The PDK used here is ASAP7 with modified .lib files: the timing, capacitance and power values were changed, while the .lef, .gds and wire RC files are unchanged. All results below are for the modified .lib, and differ from what the original PDK gives.

===== src/rtl/regfile_port_arbiter_pkg.sv =====
// regfile_port_arbiter_pkg
//  Shared definitions for the register file port arbiter slice: the
//  default bus widths and the arbiter FSM state encoding.
package regfile_port_arbiter_pkg;

  localparam int DATA_W_DEF   = 8;
  localparam int ADDR_W_DEF   = 3;
  localparam int NUM_REGS_DEF = 8;

  typedef enum logic {
    ST_CLEAR = 1'b0,
    ST_RUN   = 1'b1
  } arb_state_t;

endpackage


===== src/rtl/regfile_port_arbiter_if.sv =====
// regfile_port_arbiter_if
//  One requester's valid/ready bus into the register file arbiter.
//  master : requester side (drives valid/we/addr/wdata, sees ready/rvalid/rdata)
//  slave  : arbiter side
//  valid  request valid, held until ready
//  we     1=write, 0=read
//  addr   register address
//  wdata  write data
//  ready  request granted this cycle
//  rvalid read data valid, one-cycle pulse after a read grant
//  rdata  read data
interface regfile_port_arbiter_if
  import regfile_port_arbiter_pkg::*;
#(
  parameter int DATA_W = DATA_W_DEF,
  parameter int ADDR_W = ADDR_W_DEF
) ();

  logic              valid;
  logic              we;
  logic [ADDR_W-1:0] addr;
  logic [DATA_W-1:0] wdata;
  logic              ready;
  logic              rvalid;
  logic [DATA_W-1:0] rdata;

  modport master (output valid, we, addr, wdata, input ready, rvalid, rdata);
  modport slave  (input valid, we, addr, wdata, output ready, rvalid, rdata);

endinterface


===== src/rtl/regfile_port_arbiter_rr_arbiter2.sv =====
// rr_arbiter2
//  Two-way round-robin arbiter.
//  req      {req1, req0}
//  rr_ptr   index preferred when both request
//  gnt      one-hot grant (zero when nobody requests)
//  next_ptr pointer to load after this cycle: the non-granted index, or
//           the current pointer when there is no grant
module rr_arbiter2 (
  input  logic [1:0] req,
  input  logic       rr_ptr,
  output logic [1:0] gnt,
  output logic       next_ptr
);

  // A lone requester always wins; a tie goes to the pointer, and the
  // pointer then moves to the loser so neither side can be starved.
  always_comb begin
    gnt      = req;
    next_ptr = rr_ptr;
    if (req == 2'b11) begin
      gnt = rr_ptr ? 2'b10 : 2'b01;
    end
    if (gnt[0]) begin
      next_ptr = 1'b1;
    end else if (gnt[1]) begin
      next_ptr = 1'b0;
    end
  end

endmodule


===== src/rtl/regfile_port_arbiter.sv =====
// regfile_port_arbiter
//  Shares the register file's single write/read-A port between core
//  writeback (m0) and the loader/debug port (m1), and owns the clear
//  sequencer that zeroes every register one per cycle.
//  clk        rising-edge clock
//  reset_n    asynchronous active-low reset
//  m0, m1     requester buses (slave side)
//  clear_req  request a full register clear (sampled in RUN only)
//  busy       high while the clear sweep runs
//  rf_load    register file write enable
//  rf_addr_a  register file port A address
//  rf_d_in    register file write data
//  rf_val_a   register file port A read data (combinational)
module regfile_port_arbiter
  import regfile_port_arbiter_pkg::*;
#(
  parameter int DATA_W         = DATA_W_DEF,
  parameter int ADDR_W         = ADDR_W_DEF,
  parameter int NUM_REGS       = NUM_REGS_DEF,
  parameter bit CLEAR_ON_RESET = 1'b1
) (
  input  logic                  clk,
  input  logic                  reset_n,
  regfile_port_arbiter_if.slave m0,
  regfile_port_arbiter_if.slave m1,
  input  logic                  clear_req,
  output logic                  busy,
  output logic                  rf_load,
  output logic [ADDR_W-1:0]     rf_addr_a,
  output logic [DATA_W-1:0]     rf_d_in,
  input  logic [DATA_W-1:0]     rf_val_a
);

  localparam logic [ADDR_W-1:0] LAST_REG    = ADDR_W'(NUM_REGS - 1);
  localparam arb_state_t        RESET_STATE = CLEAR_ON_RESET ? ST_CLEAR : ST_RUN;

  arb_state_t        state;
  arb_state_t        state_next;
  logic [ADDR_W-1:0] clr_cnt;
  logic [ADDR_W-1:0] clr_cnt_next;
  logic              rr_ptr;
  logic              rr_ptr_next;
  logic [1:0]        req;
  logic [1:0]        gnt;
  logic              rd_gnt0;
  logic              rd_gnt1;

  // Requests only reach the arbiter in RUN with no clear pending and
  // reset released, so the grant vector is already the final ready.
  assign req = {m1.valid, m0.valid} & {2{reset_n && (state == ST_RUN) && !clear_req}};

  rr_arbiter2 u_rr_arbiter2 (
    .req      (req),
    .rr_ptr   (rr_ptr),
    .gnt      (gnt),
    .next_ptr (rr_ptr_next)
  );

  assign rd_gnt0 = gnt[0] && !m0.we;
  assign rd_gnt1 = gnt[1] && !m1.we;

  // Next-state and register file port mux. The sweep drives the port
  // with zeros at clr_cnt; in RUN the granted requester owns it, and an
  // idle port is parked at address 0 with no load.
  always_comb begin
    state_next   = state;
    clr_cnt_next = clr_cnt;
    busy         = 1'b0;
    rf_load      = 1'b0;
    rf_addr_a    = '0;
    rf_d_in      = '0;
    m0.ready     = gnt[0];
    m1.ready     = gnt[1];
    case (state)
      ST_CLEAR: begin
        busy      = reset_n;
        rf_load   = reset_n;
        rf_addr_a = clr_cnt;
        if (clr_cnt == LAST_REG) begin
          clr_cnt_next = '0;
          state_next   = ST_RUN;
        end else begin
          clr_cnt_next = clr_cnt + 1'b1;
        end
      end
      ST_RUN: begin
        if (clear_req) begin
          state_next = ST_CLEAR;
        end
        if (gnt[0]) begin
          rf_load   = m0.we;
          rf_addr_a = m0.addr;
          rf_d_in   = m0.we ? m0.wdata : '0;
        end else if (gnt[1]) begin
          rf_load   = m1.we;
          rf_addr_a = m1.addr;
          rf_d_in   = m1.we ? m1.wdata : '0;
        end
      end
    endcase
  end

  // State, sweep counter, fairness pointer and read-return registers.
  // Read data is captured from the combinational port on the grant edge
  // and held until that requester's next read.
  always_ff @(posedge clk or negedge reset_n) begin
    if (!reset_n) begin
      state     <= RESET_STATE;
      clr_cnt   <= '0;
      rr_ptr    <= 1'b0;
      m0.rvalid <= 1'b0;
      m1.rvalid <= 1'b0;
      m0.rdata  <= '0;
      m1.rdata  <= '0;
    end else begin
      state     <= state_next;
      clr_cnt   <= clr_cnt_next;
      rr_ptr    <= rr_ptr_next;
      m0.rvalid <= rd_gnt0;
      m1.rvalid <= rd_gnt1;
      if (rd_gnt0) begin
        m0.rdata <= rf_val_a;
      end
      if (rd_gnt1) begin
        m1.rdata <= rf_val_a;
      end
    end
  end

endmodule


===== src/flat_wrapper.sv =====
// flat-port wrapper written by rule: the top's interface ports become plain ports
module regfile_port_arbiter_flat import regfile_port_arbiter_pkg::*;
#(
  parameter int DATA_W         = DATA_W_DEF,
  parameter int ADDR_W         = ADDR_W_DEF,
  parameter int NUM_REGS       = NUM_REGS_DEF,
  parameter bit CLEAR_ON_RESET = 1'b1
)
  (clk, reset_n, clear_req, busy, rf_load, rf_addr_a, rf_d_in, rf_val_a, m0_valid, m0_we, m0_addr, m0_wdata, m0_ready, m0_rvalid, m0_rdata, m1_valid, m1_we, m1_addr, m1_wdata, m1_ready, m1_rvalid, m1_rdata);
  regfile_port_arbiter_if #(.DATA_W(DATA_W), .ADDR_W(ADDR_W)) m0_i ();
  regfile_port_arbiter_if #(.DATA_W(DATA_W), .ADDR_W(ADDR_W)) m1_i ();
  input  logic clk;
  input  logic reset_n;
  input  logic clear_req;
  output logic busy;
  output logic rf_load;
  output logic [ADDR_W-1:0] rf_addr_a;
  output logic [DATA_W-1:0] rf_d_in;
  input  logic [DATA_W-1:0] rf_val_a;
  input wire logic [$bits(m0_i.valid)-1:0] m0_valid;
  input wire logic [$bits(m0_i.we)-1:0] m0_we;
  input wire logic [$bits(m0_i.addr)-1:0] m0_addr;
  input wire logic [$bits(m0_i.wdata)-1:0] m0_wdata;
  output wire logic [$bits(m0_i.ready)-1:0] m0_ready;
  output wire logic [$bits(m0_i.rvalid)-1:0] m0_rvalid;
  output wire logic [$bits(m0_i.rdata)-1:0] m0_rdata;
  input wire logic [$bits(m1_i.valid)-1:0] m1_valid;
  input wire logic [$bits(m1_i.we)-1:0] m1_we;
  input wire logic [$bits(m1_i.addr)-1:0] m1_addr;
  input wire logic [$bits(m1_i.wdata)-1:0] m1_wdata;
  output wire logic [$bits(m1_i.ready)-1:0] m1_ready;
  output wire logic [$bits(m1_i.rvalid)-1:0] m1_rvalid;
  output wire logic [$bits(m1_i.rdata)-1:0] m1_rdata;
  assign m0_i.valid = m0_valid;
  assign m0_i.we = m0_we;
  assign m0_i.addr = m0_addr;
  assign m0_i.wdata = m0_wdata;
  assign m0_ready = m0_i.ready;
  assign m0_rvalid = m0_i.rvalid;
  assign m0_rdata = m0_i.rdata;
  assign m1_i.valid = m1_valid;
  assign m1_i.we = m1_we;
  assign m1_i.addr = m1_addr;
  assign m1_i.wdata = m1_wdata;
  assign m1_ready = m1_i.ready;
  assign m1_rvalid = m1_i.rvalid;
  assign m1_rdata = m1_i.rdata;
  regfile_port_arbiter #(.DATA_W(DATA_W), .ADDR_W(ADDR_W), .NUM_REGS(NUM_REGS), .CLEAR_ON_RESET(CLEAR_ON_RESET)) u_core (.clk(clk), .reset_n(reset_n), .m0(m0_i), .m1(m1_i), .clear_req(clear_req), .busy(busy), .rf_load(rf_load), .rf_addr_a(rf_addr_a), .rf_d_in(rf_d_in), .rf_val_a(rf_val_a));
endmodule

===== config.mk =====
export PLATFORM = asap7
export DESIGN_NAME = regfile_port_arbiter_flat
export DESIGN_NICKNAME = d
export VERILOG_FILES = /design/src/rtl/regfile_port_arbiter_pkg.sv /design/src/rtl/regfile_port_arbiter_if.sv /design/src/rtl/regfile_port_arbiter_rr_arbiter2.sv /design/src/rtl/regfile_port_arbiter.sv /design/src/flat_wrapper.sv
export SDC_FILE = /design/constraint.sdc
export NUM_CORES = 1
export LEC_CHECK = 0
export BC_NLDM_LIB_FILES = /design/modified/asap7sc7p5t_AO_RVT_FF_nldm_211120.lib /design/modified/asap7sc7p5t_INVBUF_RVT_FF_nldm_220122.lib /design/modified/asap7sc7p5t_OA_RVT_FF_nldm_211120.lib /design/modified/asap7sc7p5t_SIMPLE_RVT_FF_nldm_211120.lib /design/modified/asap7sc7p5t_SEQ_RVT_FF_nldm_220123.lib
export BUFFER_PORTS_ARGS = -buffer_cell BUFx2_ASAP7_75t_R
export CORE_AREA = 1 1 7.1 7.3
export CORNER = BC
export CTS_CLUSTER_DIAMETER = 5
export DETAILED_ROUTE_END_ITERATION = 8
export DIE_AREA = 0 0 8.1 8.3
export GPL_ROUTABILITY_DRIVEN = 1
export PLACE_DENSITY = 0.84
export SYNTH_ARGS = -nofsm -noshare
export SYNTH_HDL_FRONTEND = slang
export SYNTH_SLANG_ARGS = --single-unit
export TNS_END_PERCENT = 50

===== constraint.sdc =====
# times in ps, capacitances in fF
create_clock -name clk -period 370 [get_ports clk]
set_input_delay 92.5 -clock clk [delete_from_list [all_inputs] [get_ports clk]]
set_output_delay 92.5 -clock clk [all_outputs]
set_load 2 [all_outputs]

===== asap7_excerpts/config.mk =====
# Excerpt of asap7/config.mk
# The design's config.mk overrides what is set with ?=.
export DONT_USE_CELLS          = *x1p*_ASAP7* *xp*_ASAP7*
export DONT_USE_CELLS          += SDF* ICG*
export IO_PLACER_H             ?= M4
export IO_PLACER_V             ?= M5
export PLACE_DENSITY ?= 0.60
export MIN_ROUTING_LAYER       ?= M2
export MIN_CLK_ROUTING_LAYER   ?= M4
export MAX_ROUTING_LAYER       ?= M7

===== asap7_excerpts/tech.lef =====
# Excerpt of asap7/lef/asap7_tech_1x_201209.lef
LAYER M2
  TYPE ROUTING ;
  DIRECTION HORIZONTAL ;
  WIDTH 0.018 ;
  PITCH 0.045 0.036 ;
END M2
LAYER M3
  TYPE ROUTING ;
  DIRECTION VERTICAL ;
  PITCH 0.036 ;
  WIDTH 0.018 ;
END M3
LAYER M4
  TYPE ROUTING ;
  DIRECTION HORIZONTAL ;
  PITCH 0.048 ;
  WIDTH 0.024 ;
END M4
LAYER M5
  TYPE ROUTING ;
  DIRECTION VERTICAL ;
  PITCH 0.048 ;
  WIDTH 0.024 ;
END M5
LAYER M6
  TYPE ROUTING ;
  DIRECTION HORIZONTAL ;
  PITCH 0.064 ;
  WIDTH 0.032 ;
END M6
LAYER M7
  TYPE ROUTING ;
  DIRECTION VERTICAL ;
  PITCH 0.064 ;
  WIDTH 0.032 ;
  TYPE ROUTING ;
  DIRECTION VERTICAL ;
END M7
# Excerpt of asap7/lef/asap7sc7p5t_28_R_1x_220121a.lef
SITE asap7sc7p5t
  CLASS CORE ;
  SIZE 0.054 BY 0.270 ;
END asap7sc7p5t

===== asap7_excerpts/setRC.tcl =====
# Excerpt of asap7/setRC.tcl
# kohm/um and fF/um, for estimates until the routed wires are extracted.
set_layer_rc -layer M2 -resistance 4.62311E-02 -capacitance 1.84542E-01
set_layer_rc -layer M3 -resistance 3.63251E-02 -capacitance 1.53955E-01
set_layer_rc -layer M4 -resistance 2.03083E-02 -capacitance 1.89434E-01
set_layer_rc -layer M5 -resistance 1.93005E-02 -capacitance 1.71593E-01
set_layer_rc -layer M6 -resistance 1.18619E-02 -capacitance 1.76146E-01
set_layer_rc -layer M7 -resistance 1.25311E-02 -capacitance 1.47030E-01
set_wire_rc -signal -resistance 3.23151E-02 -capacitance 1.73323E-01
set_wire_rc -clock -resistance 5.13971E-02 -capacitance 1.44549E-01

===== asap7_excerpts/modified/cells.lib =====
/* modified .lib (not the original values) */
/* Excerpt of the modified library that the flow read. It holds, for a selection of cell families,
   the type with the most total area after synthesis of run 1. It also covers part of the worst
   setup path after synthesis of run 1. Some of that path's arcs have their delay table, with only
   the index points near the path's slews and loads. Of an arc's conditions, only those that set its
   delay on the path are kept. The other tables are samples, cut to their first index points. Units
   and nominal conditions, the same in each file, are given once. Everything else is left out. */
/* /design/modified/asap7sc7p5t_AO_RVT_FF_nldm_211120.lib (modified) */
library (asap7sc7p5t_AO_RVT_FF_nldm_211120) {
  delay_model : table_lookup;
  capacitive_load_unit (1,ff);
  leakage_power_unit : "1pW";
  time_unit : "1ps";
  voltage_unit : "1V";
  input_threshold_pct_fall : 50;
  input_threshold_pct_rise : 50;
  nom_voltage : 0.77;
  output_threshold_pct_fall : 50;
  output_threshold_pct_rise : 50;
  slew_lower_threshold_pct_fall : 10;
  slew_lower_threshold_pct_rise : 10;
  slew_upper_threshold_pct_fall : 90;
  slew_upper_threshold_pct_rise : 90;
  lu_table_template (delay_template_7x7_x1) {
    variable_1 : input_net_transition;
    variable_2 : total_output_net_capacitance;
  }
  cell (AO221x1_ASAP7_75t_R) {
    area : 0.1458;
    pin (Y) {
      direction : output;
      function : "(A1 * A2) + (B1 * B2) + (C)";
      timing () {
        related_pin : "C";
        timing_sense : positive_unate;
        timing_type : combinational;
        when : "(A1 * !A2 * B1 * !B2)";
        cell_fall (delay_template_7x7_x1) {
          index_1 ("5, 10");
          index_2 ("1.44, 2.88");
          values ( \
            "18.8354, 22.2476", \
            "19.7425, 23.1527" \
          );
        }
      }
    }
    pin (A1) {
      direction : input;
      capacitance : 0.582082;
      rise_capacitance : 0.573737;
      fall_capacitance : 0.582082;
    }
    pin (A2) {
      direction : input;
      capacitance : 0.544135;
      rise_capacitance : 0.540978;
      fall_capacitance : 0.544135;
    }
    pin (B1) {
      direction : input;
      capacitance : 0.633183;
      rise_capacitance : 0.633167;
      fall_capacitance : 0.633183;
    }
    pin (B2) {
      direction : input;
      capacitance : 0.59672;
      rise_capacitance : 0.59672;
      fall_capacitance : 0.591087;
    }
    pin (C) {
      direction : input;
      capacitance : 0.593197;
      rise_capacitance : 0.584624;
      fall_capacitance : 0.593197;
    }
  }
  cell (AO32x1_ASAP7_75t_R) {
    area : 0.11664;
    leakage_power () {
      value : 201.813;
    }
    pin (Y) {
      direction : output;
      function : "(A1 * A2 * A3) + (B1 * B2)";
    }
    pin (A1) {
      direction : input;
      capacitance : 0.617086;
      rise_capacitance : 0.611647;
      fall_capacitance : 0.617086;
    }
    pin (A2) {
      direction : input;
      capacitance : 0.521408;
      rise_capacitance : 0.521408;
      fall_capacitance : 0.517691;
    }
    pin (A3) {
      direction : input;
      capacitance : 0.574367;
      rise_capacitance : 0.574367;
      fall_capacitance : 0.570354;
    }
    pin (B1) {
      direction : input;
      capacitance : 0.539359;
      rise_capacitance : 0.538526;
      fall_capacitance : 0.539359;
    }
    pin (B2) {
      direction : input;
      capacitance : 0.491829;
      rise_capacitance : 0.491829;
      fall_capacitance : 0.48613;
    }
  }
}
/* /design/modified/asap7sc7p5t_INVBUF_RVT_FF_nldm_220122.lib (modified) */
library (asap7sc7p5t_INVBUF_RVT_FF_nldm_211120) {
  lu_table_template (delay_template_7x7_x1) {
    variable_1 : input_net_transition;
    variable_2 : total_output_net_capacitance;
  }
  power_lut_template (power_template_7x7_x1) {
    variable_1 : input_transition_time;
    variable_2 : total_output_net_capacitance;
  }
  cell (BUFx12f_ASAP7_75t_R) {
    area : 0.26244;
    pin (Y) {
      direction : output;
      function : "A";
      timing () {
        related_pin : "A";
        timing_sense : positive_unate;
        timing_type : combinational;
        cell_fall (delay_template_7x7_x1) {
          index_1 ("5, 10");
          index_2 ("11.52, 23.04, 46.08");
          values ( \
            "17.0787, 20.6345, 26.9959", \
            "19.0357, 22.6184, 28.9383" \
          );
        }
      }
    }
    pin (A) {
      direction : input;
      capacitance : 3.2782;
      rise_capacitance : 3.2782;
      fall_capacitance : 3.27211;
    }
  }
  cell (BUFx6f_ASAP7_75t_R) {
    area : 0.1458;
    leakage_power () {
      value : 691.465;
    }
    pin (Y) {
      direction : output;
      function : "A";
    }
    pin (A) {
      direction : input;
      capacitance : 1.67978;
      rise_capacitance : 1.67978;
      fall_capacitance : 1.67532;
    }
  }
  cell (INVx1_ASAP7_75t_R) {
    area : 0.04374;
    leakage_power () {
      value : 70.1248;
    }
    pin (Y) {
      direction : output;
      function : "!A";
      timing () {
        related_pin : "A";
        timing_sense : negative_unate;
        timing_type : combinational;
        cell_rise (delay_template_7x7_x1) {
          index_1 ("5, 10, 20");
          index_2 ("0.72, 1.44");
          values ( \
            "3.50068, 4.83177", \
            "4.49689, 5.96524", \
            "5.90671, 7.85713" \
          );
        }
      }
      internal_power () {
        related_pin : "A";
        rise_power (power_template_7x7_x1) {
          index_1 ("5, 10, 20");
          index_2 ("0.72, 1.44, 2.88");
          values ( \
            "0.202948, 0.209018, 0.213998", \
            "0.195404, 0.199057, 0.202755", \
            "0.198039, 0.199467, 0.200658" \
          );
        }
      }
    }
    pin (A) {
      direction : input;
      capacitance : 0.717902;
      rise_capacitance : 0.717862;
      fall_capacitance : 0.717902;
    }
  }
}
/* /design/modified/asap7sc7p5t_OA_RVT_FF_nldm_211120.lib (modified) */
library (asap7sc7p5t_OA_RVT_FF_nldm_211120) {
  lu_table_template (delay_template_7x7_x1) {
    variable_1 : input_net_transition;
    variable_2 : total_output_net_capacitance;
  }
  cell (OA211x2_ASAP7_75t_R) {
    area : 0.11664;
    leakage_power () {
      value : 271.379;
    }
    pin (Y) {
      direction : output;
      function : "(A1 * B * C) + (A2 * B * C)";
      timing () {
        related_pin : "A1";
        timing_sense : positive_unate;
        timing_type : combinational;
        cell_rise (delay_template_7x7_x1) {
          index_1 ("5, 10, 20");
          index_2 ("1.44, 2.88");
          values ( \
            "12.3898, 14.2358", \
            "13.2984, 15.0832", \
            "15.0477, 16.8759" \
          );
        }
      }
    }
    pin (A1) {
      direction : input;
      capacitance : 0.535754;
      rise_capacitance : 0.531273;
      fall_capacitance : 0.535754;
    }
    pin (A2) {
      direction : input;
      capacitance : 0.564715;
      rise_capacitance : 0.564366;
      fall_capacitance : 0.564715;
    }
    pin (B) {
      direction : input;
      capacitance : 0.432647;
      rise_capacitance : 0.432647;
      fall_capacitance : 0.425988;
    }
    pin (C) {
      direction : input;
      capacitance : 0.442788;
      rise_capacitance : 0.442788;
      fall_capacitance : 0.434751;
    }
  }
}
/* /design/modified/asap7sc7p5t_SIMPLE_RVT_FF_nldm_211120.lib (modified) */
library (asap7sc7p5t_SIMPLE_RVT_FF_nldm_250407) {
  lu_table_template (delay_template_7x7) {
    variable_1 : input_net_transition;
    variable_2 : total_output_net_capacitance;
  }
  power_lut_template (power_template_7x7) {
    variable_1 : input_transition_time;
    variable_2 : total_output_net_capacitance;
  }
  cell (AND2x2_ASAP7_75t_R) {
    area : 0.08748;
    cell_leakage_power : 197.401;
    leakage_power () {
      value : 197.401;
    }
    pin (Y) {
      direction : output;
      function : "(A * B)";
      internal_power () {
        related_pin : "B";
        rise_power (power_template_7x7) {
          index_1 ("5, 10, 20");
          index_2 ("1.44, 2.88, 5.76");
          values ( \
            "0.600573, 0.620628, 0.639932", \
            "0.591492, 0.609022, 0.630278", \
            "0.580063, 0.590906, 0.613675" \
          );
        }
      }
    }
    pin (A) {
      direction : input;
      capacitance : 0.497664;
      rise_capacitance : 0.497664;
      fall_capacitance : 0.487728;
    }
    pin (B) {
      direction : input;
      capacitance : 0.50777;
      rise_capacitance : 0.507002;
      fall_capacitance : 0.50777;
    }
  }
  cell (AND2x4_ASAP7_75t_R) {
    area : 0.1458;
    pin (Y) {
      direction : output;
      function : "(A * B)";
      timing () {
        related_pin : "B";
        timing_sense : positive_unate;
        timing_type : combinational;
        cell_fall (delay_template_7x7) {
          index_1 ("5, 10");
          index_2 ("2.88, 5.76");
          values ( \
            "10.7278, 12.5045", \
            "12.0473, 13.821" \
          );
        }
      }
    }
    pin (A) {
      direction : input;
      capacitance : 0.992895;
      rise_capacitance : 0.992895;
      fall_capacitance : 0.972998;
    }
    pin (B) {
      direction : input;
      capacitance : 0.956824;
      rise_capacitance : 0.955126;
      fall_capacitance : 0.956824;
    }
  }
  cell (NAND2x1_ASAP7_75t_R) {
    area : 0.08748;
    cell_leakage_power : 200.082;
    leakage_power () {
      value : 200.082;
    }
    pin (Y) {
      direction : output;
      function : "(!A) + (!B)";
      timing () {
        related_pin : "A";
        timing_sense : negative_unate;
        timing_type : combinational;
        cell_rise (delay_template_7x7) {
          index_1 ("5, 10");
          index_2 ("0.72, 1.44, 2.88");
          values ( \
            "5.66111, 7.12276, 9.96399", \
            "6.85761, 8.32799, 11.1886" \
          );
        }
      }
    }
    pin (A) {
      direction : input;
      capacitance : 1.00345;
      rise_capacitance : 1.00345;
      fall_capacitance : 0.972138;
    }
    pin (B) {
      direction : input;
      capacitance : 1.00491;
      rise_capacitance : 1.00341;
      fall_capacitance : 1.00491;
    }
  }
  cell (NOR2x1_ASAP7_75t_R) {
    area : 0.08748;
    cell_leakage_power : 79.3601;
    leakage_power () {
      value : 79.3601;
    }
    pin (Y) {
      direction : output;
      function : "(!A * !B)";
      timing () {
        related_pin : "B";
        timing_sense : negative_unate;
        timing_type : combinational;
        cell_fall (delay_template_7x7) {
          index_1 ("5, 10, 20");
          index_2 ("1.44, 2.88");
          values ( \
            "5.31159, 7.7427", \
            "6.35062, 8.80544", \
            "7.99855, 10.9272" \
          );
        }
      }
    }
    pin (A) {
      direction : input;
      capacitance : 0.936918;
      rise_capacitance : 0.905365;
      fall_capacitance : 0.936918;
    }
    pin (B) {
      direction : input;
      capacitance : 0.949603;
      rise_capacitance : 0.949603;
      fall_capacitance : 0.947918;
    }
  }
  cell (OR5x1_ASAP7_75t_R) {
    area : 0.11664;
    cell_leakage_power : 132.499;
    leakage_power () {
      value : 132.499;
    }
    pin (Y) {
      direction : output;
      function : "(A) + (B) + (C) + (D) + (E)";
      timing () {
        related_pin : "A";
        timing_sense : positive_unate;
        timing_type : combinational;
        cell_rise (delay_template_7x7) {
          index_1 ("5, 10");
          index_2 ("0.72, 1.44");
          values ( \
            "7.87955, 9.28736", \
            "8.87802, 10.2856" \
          );
        }
      }
    }
    pin (A) {
      direction : input;
      capacitance : 0.635421;
      rise_capacitance : 0.635421;
      fall_capacitance : 0.633288;
    }
    pin (B) {
      direction : input;
      capacitance : 0.585175;
      rise_capacitance : 0.572414;
      fall_capacitance : 0.585175;
    }
    pin (C) {
      direction : input;
      capacitance : 0.582931;
      rise_capacitance : 0.56955;
      fall_capacitance : 0.582931;
    }
    pin (D) {
      direction : input;
      capacitance : 0.583386;
      rise_capacitance : 0.568966;
      fall_capacitance : 0.583386;
    }
    pin (E) {
      direction : input;
      capacitance : 0.629047;
      rise_capacitance : 0.613708;
      fall_capacitance : 0.629047;
    }
  }
  cell (TIEHIx1_ASAP7_75t_R) {
    area : 0.04374;
    cell_leakage_power : 1.32321;
    leakage_power () {
      value : 1.32321;
    }
    pin (H) {
      direction : output;
      function : "1";
    }
  }
  cell (XNOR2x2_ASAP7_75t_R) {
    area : 0.16038;
    cell_leakage_power : 405.98;
    leakage_power () {
      value : 405.98;
    }
    pin (Y) {
      direction : output;
      function : "(A * B) + (!A * !B)";
      timing () {
        related_pin : "A";
        timing_sense : non_unate;
        timing_type : combinational;
        cell_rise (delay_template_7x7) {
          index_1 ("5, 10");
          index_2 ("1.44, 2.88, 5.76");
          values ( \
            "13.8927, 15.4118, 18.1392", \
            "14.6668, 16.1895, 18.9142" \
          );
        }
      }
    }
    pin (A) {
      direction : input;
      capacitance : 0.898259;
      rise_capacitance : 0.892939;
      fall_capacitance : 0.898259;
    }
    pin (B) {
      direction : input;
      capacitance : 0.841902;
      rise_capacitance : 0.841902;
      fall_capacitance : 0.76212;
    }
  }
}
/* /design/modified/asap7sc7p5t_SEQ_RVT_FF_nldm_220123.lib (modified) */
library (asap7sc7p5t_SEQ_RVT_FF_nldm_220123) {
  lu_table_template (delay_template_7x7) {
    variable_1 : input_net_transition;
    variable_2 : total_output_net_capacitance;
  }
  power_lut_template (passive_power_template_7x1) {
    variable_1 : input_transition_time;
  }
  cell (DFFASRHQNx1_ASAP7_75t_R) {
    area : 0.37908;
    leakage_power () {
      value : 272.66;
    }
    pin (QN) {
      direction : output;
      function : "IQN";
      timing () {
        related_pin : "CLK";
        timing_sense : non_unate;
        timing_type : rising_edge;
        cell_rise (delay_template_7x7) {
          index_1 ("5, 10, 20");
          index_2 ("0.72, 1.44, 2.88");
          values ( \
            "34.7273, 38.0473, 43.5271", \
            "36.1515, 39.4809, 44.9634", \
            "38.6968, 42.0266, 47.5086" \
          );
        }
      }
    }
    pin (CLK) {
      direction : input;
      capacitance : 0.422648;
      rise_capacitance : 0.422648;
      fall_capacitance : 0.422485;
      internal_power () {
        when : "(!D * !RESETN * !SETN * !QN)";
        rise_power (passive_power_template_7x1) {
          index_1 ("5, 10");
          values ( \
            "0.311085, 0.306584" \
          );
        }
      }
    }
    pin (D) {
      direction : input;
      capacitance : 0.52368;
      rise_capacitance : 0.52368;
      fall_capacitance : 0.521229;
    }
    pin (RESETN) {
      direction : input;
      capacitance : 0.674444;
      rise_capacitance : 0.674444;
      fall_capacitance : 0.672255;
    }
    pin (SETN) {
      direction : input;
      capacitance : 0.978146;
      rise_capacitance : 0.976172;
      fall_capacitance : 0.978146;
    }
    ff (IQN,IQNN) {
      clear : "!SETN";
      clocked_on : "CLK";
      next_state : "!D";
      preset : "!RESETN";
    }
  }
}

The following results are with the modified .lib, not the original.
======== The excerpt's cells in the synthesized netlist of run 1 ========
instances and area
  cell              number  area of all instances (µm²)
  DFFASRHQNx1       23      8.719
  INVx1             27      1.181
  AND2x2            12      1.050
  AO32x1            8       0.933
  BUFx6f            4       0.583
  XNOR2x2           2       0.321
  AND2x4            2       0.292
  BUFx12f           1       0.262
  AO221x1           1       0.146
  OA211x2           1       0.117
  OR5x1             1       0.117
  NAND2x1           1       0.087
  NOR2x1            1       0.087
  TIEHIx1           1       0.044
  other types (12)  37      4.024
  all cells         122     17.963

======== Cell delays on the worst setup path before layout of run 1 ========
No wires, ideal clock.
start of the path
  path kind ............................... input -> output
  input arrival ........................... 92.5 ps
arc by arc
  cell     arc     edge in and out  slew at the input (ps)  fanout  load (fF)  cell delay (ps)  output arrival (ps)
  NOR2x1   B -> Y  rise -> fall     0.0                     2       1.48       4.3              96.8
  AND2x4   B -> Y  fall -> fall     9.0                     2       3.76       12.3             109.2
  BUFx12f  A -> Y  fall -> fall     6.5                     10      12.87      18.1             127.3
  AND3x4   B -> Y  fall -> fall     12.2                    9       4.91       18.3             145.5
  AO221x1  C -> Y  fall -> fall     9.1                     1       2.00       20.9             166.4
at the end point
  arrival time ............................ 166.4 ps
  required time ........................... 277.5 ps
  path slack .............................. 111.1 ps

The following results are with the modified .lib, not the original.
==> summary.md, run 1 <==
| Metric | Value |
|---|---|
| Final Util | 65.8% |
| Fmax | 3330 MHz |
| Yosys cell types | 26 |
| Worst R2R End | u_core.m1.rdata[0] |
| Pre-Repair DR Iteration Count | 2 |
| Largest net degree at the start of global routing | 16 |
| Post-CTS sizing | 0 |
| ANT cells | 0 |
| Max-slew violations | 0 |
| WS Path Type | input port to output pin |
| Synth Instances | 122 |
| GRT overflow | 0 |
| Seq cells post-synth | 23 |
| Sw Ratio | 33.9% |
| FF/Latch Area | 8.72 um^2 |
| Overall power | 0.454 mW |
| Reg-to-reg startpoint | u_core.state |
| Crit. End Element | output pin |
| Static Leak | 26.2 nW |
| Unrepaired setup endpoints after global routing | no |
| Layout cell share with drive strength beyond 1 | 50.0% |
| Comb pwr share | 53.2% |
| Synth Flop Type | DFFASRHQNx1 |
| Max Root-Sink Buffers | 2 |
| Post-route insts no fill | 258 |
| Die Span X | 8.10 um |
| Max Cap Violations | 0 |
| I/O Pins | 70 |
| Synth top cells by count | 27 x INVx1, 23 x DFFASRHQNx1, 12 x AND2x2 |
| Max-slew headroom | 82.5% |
| Hold WC Path Type | register to register |
| PwrDens | 18400 nW/um^2 |
| Post-route ant nets | 0 |
| Crit path from | reset_n |
| Port bufs | 69 |
| DRC Markers | 0 |
| CTS tree | built |
| Synthesized area | 18.0 um^2 |
| CP required | 278 ps |
| Vias post-DR | 1441 |
| H-tree depth | 1 |
| DP Cell Count | 254 |
| First-pass GRT wire length | 639 um |
| Syn_area_per_cell | 0.147 um^2 |
| Hpwl dp | 331 um |
| Post-Place Setup Slack | 69.6 ps |
| CTS Sinks | 23 |
| Cell taking the most area after synthesis | DFFASRHQNx1 |
| Share of the synthesized area in the top cell type | 48.5% |
| Pint | 0.301 mW |
| Clk root buf | BUFx2 |
| Largest cells by area after synthesis | DFFASRHQNx1 49%, INVx1 6.6%, AND2x2 5.8% |
| CP endpoint | rf_addr_a[1] |
| Most numerous cell in the Yosys netlist | INVx1 |
| Max VDD drop | 5.17 mV |
| Hold-fix buffers, CTS | 0 |
| Setup Skew | 2.10 ps |
| Setup_tns | 0 ps |
| Yosys warns | 1 |
| Crit path DAT | 208 ps |
| Synthesis-to-finish area growth | 37.6% |
| Multi-input logic area | 7.01 um^2 |
| Final Hold Violating Endpoints | 0 |
| Later-pin clock latency in the skew report | 42 ps |
| Ys async rst share | 100% |
| Row Count | 23 |
| Final WS setup | 69.4 ps |
| Worst R2R Path Depth | 4 |
| DR iter-0 viols | 34 |
| Reg power frac | 38.3% |
| Die Y | 8.30 um |
| Setup-failing EPs final | 0 |
| All-layer global routing usage | 7.42% |
| TritonCTS buffer count | 3 |
| Layout fillers | 224 |
| Routed wire length per instance | 1.52 um |
| Slew @ Worst Pin | 56.0 ps |
| Effective utilization at floorplan | 47.8% |
| Nets | 250 |
| Status | finished clean |
| Sequential area share after synthesis | 48.5% |
| NetSw | 0.154 mW |
| Reg-to-reg slack, setup | 215 ps |
| RD Place Congestion | 0.601 |
| Clk slew on worst S/H paths | 27 ps |
| Post-CTS setup buffers | 0 |
| Final Cycle Share | 81.2% |
| Vias in the first global route | 1484 |
| Total Routed Length | 391 um |
| Fin crit period | 301 ps |
| Critical-path maximum fanout | 14 |
| DR vias/cell | 5.59 |
| Placeable Area | 37.6 um^2 |
| Die area | 67.2 um^2 |
| Worst Setup Start Kind | input port |
| Clk pwr share | 8.5% |
-- placed cells by master (no fill, tap or decap), drive strengths merged, types with 2 or more instances in the layout --
cell,n
AND2,14
AO21,18
AO222,3
AO32,8
AOI21,8
BUF,73
DFFASRHQN,23
INV,29
TIEHI,23
XNOR2,2
-- registers in the layout, summed over array words and instances, names as in the netlist --
register / flops
u_core.m0.rvalid: 1
u_core.m1.rvalid: 1
u_core.clr_cnt: 3
u_core.m0.rdata: 8
u_core.rr_ptr: 1
u_core.m1.rdata: 8
u_core.state: 1
-- worst max-delay path: stages --
cell     delay [ps]
BUFx2            29
AND2x4           25
AND2x4           16
AO222x2          22
BUFx2            19
-- stage by stage --
| step | area [um^2] | hold WS [ps] |
|---|---|---|
| finish | 24.7 | 34.7 |
| floorplan | 18.9 | 32.1 |
| detailed placement | 24.5 | 33.5 |
| CTS | 24.7 | 34.8 |
| global placement | 24.5 | 33.3 |
| global route | 24.7 | 36.1 |
-- power by group through the flow --
| stage | sequential, mW | combinational (mW) | clock [mW] |
|---|---|---|---|
| finish | 0.174 | 0.242 | 0.0388 |
| detailed placement | 0.177 | 0.244 | 0 |
| global placement | 0.176 | 0.241 | 0 |
| CTS | 0.174 | 0.244 | 0.0395 |
| global route | 0.177 | 0.252 | 0.0425 |
| floorplan | 0.169 | 0.173 | 0 |
-- how the worst min path moves through the flow --
stage | startpoint | to | slack [ps] | cells past startpoint
3_3_place_gp | u_core.clr_cnt[2] | u_core.state | 33 | 1
3_5_place_dp | u_core.clr_cnt[2] | u_core.state | 34 | 1
4_1_cts | u_core.clr_cnt[2] | u_core.state | 35 | 1
6_report | u_core.clr_cnt[2] | u_core.state | 35 | 1
5_1_grt | u_core.clr_cnt[2] | u_core.state | 36 | 1
2_1_floorplan | u_core.clr_cnt[2] | u_core.state | 32 | 1
-- layer usage --
| metal | GRT usage (%) | routed length (um) | up-vias |
|---|---|---|---|
| M7 | 0 | 0 | - |
| M6 | 0 | 0 | 0 |
| M5 | 2.37 | 13 | 0 |
| M4 | 6.52 | 86 | 15 |
| M3 | 14.0 | 168 | 119 |
| M2 | 14.0 | 123 | 744 |
| M1 | - | - | 563 |
-- cell type report --
cell class | instances | share of cell area [%]
Clock buffer | 3 | 0.885
Clock inverter | 1 | 0.177
Inverter | 28 | 5.07
Multi-Input combinational cell | 64 | 28.4
Sequential cell | 23 | 35.3
Tap cell | 46 | 5.43
Tie cell | 23 | 4.07
Timing Repair Buffer | 70 | 20.7
-- cells by family (layout without fill, tap and decap cells) --
kind of cell              Yosys count  in the layout  share of synthesized area (%)
AOI/OAI and AO/OA                  41             41                           25.4
xor gates and xnor gates            2              2                           1.79
buffers and inverters              34            102                           12.2
DFF                                23             23                           48.5
other                               1             23                          0.244
and+or+nand+nor                    21             21                           11.9
No activity file was read; power rests on OpenSTA's default activity.
==> inputs of run 2 (changes only) <==
--- a/config.mk
+++ b/config.mk
@@ -7,13 +7,13 @@
 export LEC_CHECK = 0
 export BC_NLDM_LIB_FILES = /design/modified/asap7sc7p5t_AO_RVT_FF_nldm_211120.lib /design/modified/asap7sc7p5t_INVBUF_RVT_FF_nldm_220122.lib /design/modified/asap7sc7p5t_OA_RVT_FF_nldm_211120.lib /design/modified/asap7sc7p5t_SIMPLE_RVT_FF_nldm_211120.lib /design/modified/asap7sc7p5t_SEQ_RVT_FF_nldm_220123.lib
 export BUFFER_PORTS_ARGS = -buffer_cell BUFx2_ASAP7_75t_R
-export CORE_AREA = 1 1 7.1 7.3
+export CORE_AREA = 1 1 7.7 7.9
 export CORNER = BC
 export CTS_CLUSTER_DIAMETER = 5
 export DETAILED_ROUTE_END_ITERATION = 8
-export DIE_AREA = 0 0 8.1 8.3
+export DIE_AREA = 0 0 8.7 8.9
 export GPL_ROUTABILITY_DRIVEN = 1
-export PLACE_DENSITY = 0.84
+export PLACE_DENSITY = 0.75
 export SYNTH_ARGS = -nofsm -noshare
 export SYNTH_HDL_FRONTEND = slang
 export SYNTH_SLANG_ARGS = --single-unit
==> constraint.sdc (replaced) <==
# times in ps, capacitances in fF
create_clock -name clk -period 265 [get_ports clk]
set_input_delay 66.25 -clock clk [delete_from_list [all_inputs] [get_ports clk]]
set_output_delay 66.25 -clock clk [all_outputs]
set_load 2 [all_outputs]
The following results are with the modified .lib, not the original.
==> summary.md, run 2 (same netlist as run 1, synthesis figures left out) <==
| Metric | Value |
|---|---|
| Routed wire length per instance | 1.56 um |
| DR iter-0 viols | 20 |
| Clk root buf | BUFx2 |
| Final WS setup | 17.6 ps |
| Largest net degree at the start of global routing | 26 |
| Crit path DAT | 181 ps |
| Critical-path maximum fanout | 14 |
| Crit. End Element | output pin |
| Max-slew violations | 0 |
| Clk slew on worst S/H paths | 30 ps |
| TritonCTS buffer count | 3 |
| Worst R2R End | u_core.m1.rdata[5] |
| Pre-Repair DR Iteration Count | 3 |
| Later-pin clock latency in the skew report | 43 ps |
| Synthesis-to-finish area growth | 38.7% |
| First-pass GRT wire length | 657 um |
| Fin crit period | 247 ps |
| Post-Place Setup Slack | 34.8 ps |
| WS Path Type | register to output pin |
| Setup_tns | 0 ps |
| Fmax | 4040 MHz |
| Worst R2R Path Depth | 5 |
| CTS tree | built |
| DR vias/cell | 5.44 |
| Vias post-DR | 1430 |
| Max Root-Sink Buffers | 2 |
| Effective utilization at floorplan | 40.1% |
| Post-CTS setup buffers | 0 |
| Sink of the worst hold path | u_core.state |
| Worst Setup Start Kind | register |
| Reg-to-reg slack, setup | 101 ps |
| Die area | 77.4 um^2 |
| Port bufs | 69 |
| DRC Markers | 0 |
| Post-route ant nets | 0 |
| Most frequent cells in the layout | 72 x BUFx2, 28 x INVx1, 23 x DFFASRHQNx1, 23 x TIEHIx1, 12 x AND2x2 |
| Die Span X | 8.70 um |
| Hold WS | 34.2 ps |
| Max VDD drop | 4.00 mV |
| Hold path cells | 1 |
| Setup Skew | 3.39 ps |
| Setup-failing EPs final | 0 |
| Vias in the first global route | 1457 |
| Nets | 251 |
| ANT cells | 0 |
| Final Cycle Share | 93.3% |
| Hold_sp | u_core.clr_cnt[2] |
| Commonest non-fill, non-tap cell in the layout | BUFx2 |
| Registers with the most flip-flops | u_core.m0.rdata x8, u_core.m1.rdata x8, u_core.clr_cnt x3 |
| Finished Cell Area | 24.9 um^2 |
| Status | finished clean |
| Total Routed Length | 409 um |
| Overall power | 0.640 mW |
| Hpwl dp | 335 um |
| Slew @ Worst Pin | 56.2 ps |
| Hold-fix buffers, CTS | 0 |
| Max Cap Violations | 0 |
| Reg-to-reg startpoint | u_core.state |
| Row Count | 25 |
| Max-slew headroom | 82.4% |
| All-layer global routing usage | 6.76% |
| Final Hold Violating Endpoints | 0 |
| H-tree depth | 1 |
| RD Place Congestion | 0.572 |
| Layout cell share with drive strength beyond 1 | 50.2% |
| CP required | 199 ps |
| I/O Pins | 70 |
| PwrDens | 25700 nW/um^2 |
| CTS Sinks | 23 |
| Placed Area | 24.7 um^2 |
| Placeable Area | 44.8 um^2 |
| Unrepaired setup endpoints after global routing | no |
| Static Leak | 26.5 nW |
| GRT overflow | 0 |
| Die Y | 8.90 um |
| Post-CTS sizing | 0 |
| Hold WC Path Type | register to register |
## run 2: cell count changes in the layout (fill, tap and decap cells not counted)
cell,delta
BUFx3,+1
## run 2: layout make-up
| cell class | count | area [um^2] |
|---|---|---|
| Fill cell | 271 | 19.9 |
| Sequential cell | 23 | 8.72 |
| Multi-Input combinational cell | 64 | 7.01 |
| Timing Repair Buffer | 71 | 5.21 |
| Tap cell | 50 | 1.46 |
| Inverter | 28 | 1.25 |
| Tie cell | 23 | 1.01 |
| Clock buffer | 3 | 0.219 |
| Clock inverter | 1 | 0.0437 |
## run 2: report_power, final
part / switching (mW) / internal [mW] / total (mW)
clock network: 0.0355 / 0.0204 / 0.0559
registers: 0.0414 / 0.197 / 0.238
logic: 0.141 / 0.206 / 0.346
## run 2: through the flow
stage | cells | util, %
6_report | 263 | 55.6
3_3_place_gp | 259 | 55.0
5_1_grt | 263 | 55.6
3_5_place_dp | 259 | 55.0
4_1_cts | 263 | 55.6
2_1_floorplan | 144 | -
## run 2: how the worst max path moves through the flow
| stage | startpoint | end |
|---|---|---|
| detailed placement | clear_req | rf_addr_a[2] |
| global placement | clear_req | rf_load |
| floorplan | clear_req | rf_load |
| global route | u_core.rr_ptr | rf_addr_a[1] |
| CTS | u_core.rr_ptr | rf_addr_a[0] |
| finish | u_core.rr_ptr | rf_addr_a[0] |
## run 2: layer usage
metal  track usage, %  wire length [um]  vias up
M1                  -                 -      565
M2               13.6               147      722
M3               12.1               176      123
M4               5.87                75       20
M5               1.81                10        0
M6                  0                 0        0
M7                  0                 0        -
## run 2: critical path, stage by stage, from the launching register on
cell and delay (ps):
DFFASRHQNx1 54, NAND2x1 11, AND4x2 34, AO222x2 20
BUFx2 18
==> inputs of run 3 (changes only) <==
--- a/config.mk
+++ b/config.mk
@@ -7,11 +7,11 @@
 export LEC_CHECK = 0
 export BC_NLDM_LIB_FILES = /design/modified/asap7sc7p5t_AO_RVT_FF_nldm_211120.lib /design/modified/asap7sc7p5t_INVBUF_RVT_FF_nldm_220122.lib /design/modified/asap7sc7p5t_OA_RVT_FF_nldm_211120.lib /design/modified/asap7sc7p5t_SIMPLE_RVT_FF_nldm_211120.lib /design/modified/asap7sc7p5t_SEQ_RVT_FF_nldm_220123.lib
 export BUFFER_PORTS_ARGS = -buffer_cell BUFx2_ASAP7_75t_R
-export CORE_AREA = 1 1 7.7 7.9
+export CORE_AREA = 2 2 8.7 8.9
 export CORNER = BC
 export CTS_CLUSTER_DIAMETER = 5
 export DETAILED_ROUTE_END_ITERATION = 8
-export DIE_AREA = 0 0 8.7 8.9
+export DIE_AREA = 0 0 10.7 10.9
 export GPL_ROUTABILITY_DRIVEN = 1
 export PLACE_DENSITY = 0.75
 export SYNTH_ARGS = -nofsm -noshare
The following results are with the modified .lib, not the original.
==> summary.md, run 3 (same netlist as run 1, synthesis figures left out) <==
| Metric | Value |
|---|---|
| Status | finished clean |
| CP max-delay cell | DFFASRHQNx1 |
| Vias in the first global route | 1400 |
| Post-route ant nets | 0 |
| Finished Cell Area | 25.1 um^2 |
| Die area | 117 um^2 |
| GRT overflow | 0 |
| Unrepaired setup endpoints after global routing | no |
| CP endpoint | rf_addr_a[1] |
| Reg-to-reg startpoint | u_core.state |
| DRC Markers | 0 |
| Static Leak | 27.1 nW |
| Die Span X | 10.7 um |
| Total Routed Length | 460 um |
| Critical-path maximum fanout | 14 |
| Routed wire length per instance | 1.76 um |
| Clk root buf | BUFx2 |
| Setup_tns | 0 ps |
| Max Cap Violations | 0 |
| CTS tree | built |
| Layout cell share with drive strength beyond 1 | 50.9% |
| Final Util | 58.3% |
| Fmax | 4030 MHz |
| Clk slew on worst S/H paths | 32 ps |
| Port bufs | 69 |
| Largest net degree at the start of global routing | 25 |
| Post-CTS sizing | 0 |
| Setup-failing EPs final | 0 |
| Commonest non-fill, non-tap cell in the layout | BUFx2 |
| Final Hold Violating Endpoints | 0 |
| Crit path cell chain | NAND2x1, AND4x2, AO222x2, BUFx2 |
| Pre-Repair DR Iteration Count | 3 |
| Crit. End Element | output pin |
| Placed Area | 24.7 um^2 |
| Row Count | 24 |
| Setup Skew | 4.45 ps |
| TritonCTS buffer count | 3 |
| RD Place Congestion | 0.567 |
| Crit path DAT | 182 ps |
| Nets | 252 |
| Max-slew violations | 0 |
| Slowest stage delay, CP | 54 ps |
| Vias post-DR | 1454 |
| Worst Setup Start Kind | register |
| Final Cycle Share | 93.5% |
| Max Root-Sink Buffers | 2 |
| All-layer global routing usage | 4.79% |
| Die Y | 10.9 um |
| Later-pin clock latency in the skew report | 44 ps |
| Max VDD drop | 4.25 mV |
| Worst R2R Path Depth | 5 |
| WS Path Type | register to output pin |
| Max-slew headroom | 83.2% |
| Layout fillers | 244 |
| Hpwl dp | 395 um |
| Effective utilization at floorplan | 41.7% |
| Reg-to-reg slack, setup | 103 ps |
| Hold WC Path Type | input port to register |
| Registers with the most flip-flops | u_core.m0.rdata x8, u_core.m1.rdata x8, u_core.clr_cnt x3 |
| Most frequent cells in the layout | 72 x BUFx2, 27 x INVx1, 23 x DFFASRHQNx1, 23 x TIEHIx1, 12 x AND2x2 |
| Synthesis-to-finish area growth | 39.6% |
| Hold-fix buffers, CTS | 0 |
| Worst R2R End | u_core.m1.rdata[4] |
| First-pass GRT wire length | 710 um |
| Fin crit period | 248 ps |
| CTS Sinks | 23 |
| Slew @ Worst Pin | 53.7 ps |
| ANT cells | 0 |
| Hold WS | 33.6 ps |
| Crit path from | u_core.rr_ptr |
| Placeable Area | 43.0 um^2 |
| PwrDens | 26300 nW/um^2 |
| CP required | 199 ps |
| H-tree depth | 1 |
| Post-CTS setup buffers | 0 |
| I/O Pins | 70 |
| DR iter-0 viols | 23 |
| DR vias/cell | 5.55 |
-- run 3: changes by cell type in the layout (fill, tap and decap cells not counted), sizes merged --
cell and change:
BUF +2, INV -1
-- run 3: stage by stage --
| step | setup slack [ps] | total power [mW] | instances |
|---|---|---|---|
| 6_report | 17.1 | 0.660 | 262 |
| 5_1_grt | 11.1 | 0.688 | 262 |
| 4_1_cts | 17.0 | 0.667 | 262 |
| 3_5_place_dp | 35.9 | 0.594 | 258 |
| 3_3_place_gp | 36.7 | 0.592 | 258 |
| 2_1_floorplan | 58.6 | 0.478 | 144 |
-- run 3: worst max-delay path: cells and delay by family (launching register included) --
kind,cells,cell delay [ps]
compound gates,1,20
buf+inv,1,18
simple gates,2,44
flops,1,54
-- run 3: final cells by class --
class	count	area (um^2)	share of cell area, %
inverter	28	1.25	5.00
tie	23	1.01	4.01
multi-input combinational	64	7.01	28.0
tap	48	1.40	5.58
clock buffer	4	0.394	1.57
sequential	23	8.72	34.8
timing repair buffer	72	5.29	21.1
-- run 3: worst min-delay path by stage --
| stage | startpoint | end | cells past startpoint |
|---|---|---|---|
| after floorplan | u_core.clr_cnt[2] | u_core.state | 1 |
| after global placement | u_core.clr_cnt[2] | u_core.state | 1 |
| after detailed placement | u_core.clr_cnt[2] | u_core.state | 1 |
| after CTS | rf_val_a[1] | u_core.m0.rdata[1] | 2 |
| after global routing | rf_val_a[1] | u_core.m0.rdata[1] | 2 |
| final | clear_req | u_core.state | 3 |
-- run 3: metal layers --
layer	routed length (um)	track usage, %
M2	169	9.63
M3	169	7.36
M4	111	5.94
M5	10	1.22
M6	0	0
M7	0	0
-- run 3: power breakdown --
group	leakage, nW	total [mW]	switching (mW)	internal [mW]
Combinational	22.6	0.347	0.141	0.206
Sequential	3.75	0.237	0.0406	0.197
Clock	0.749	0.0761	0.0357	0.0404
Total	27.1	0.660	0.217	0.443
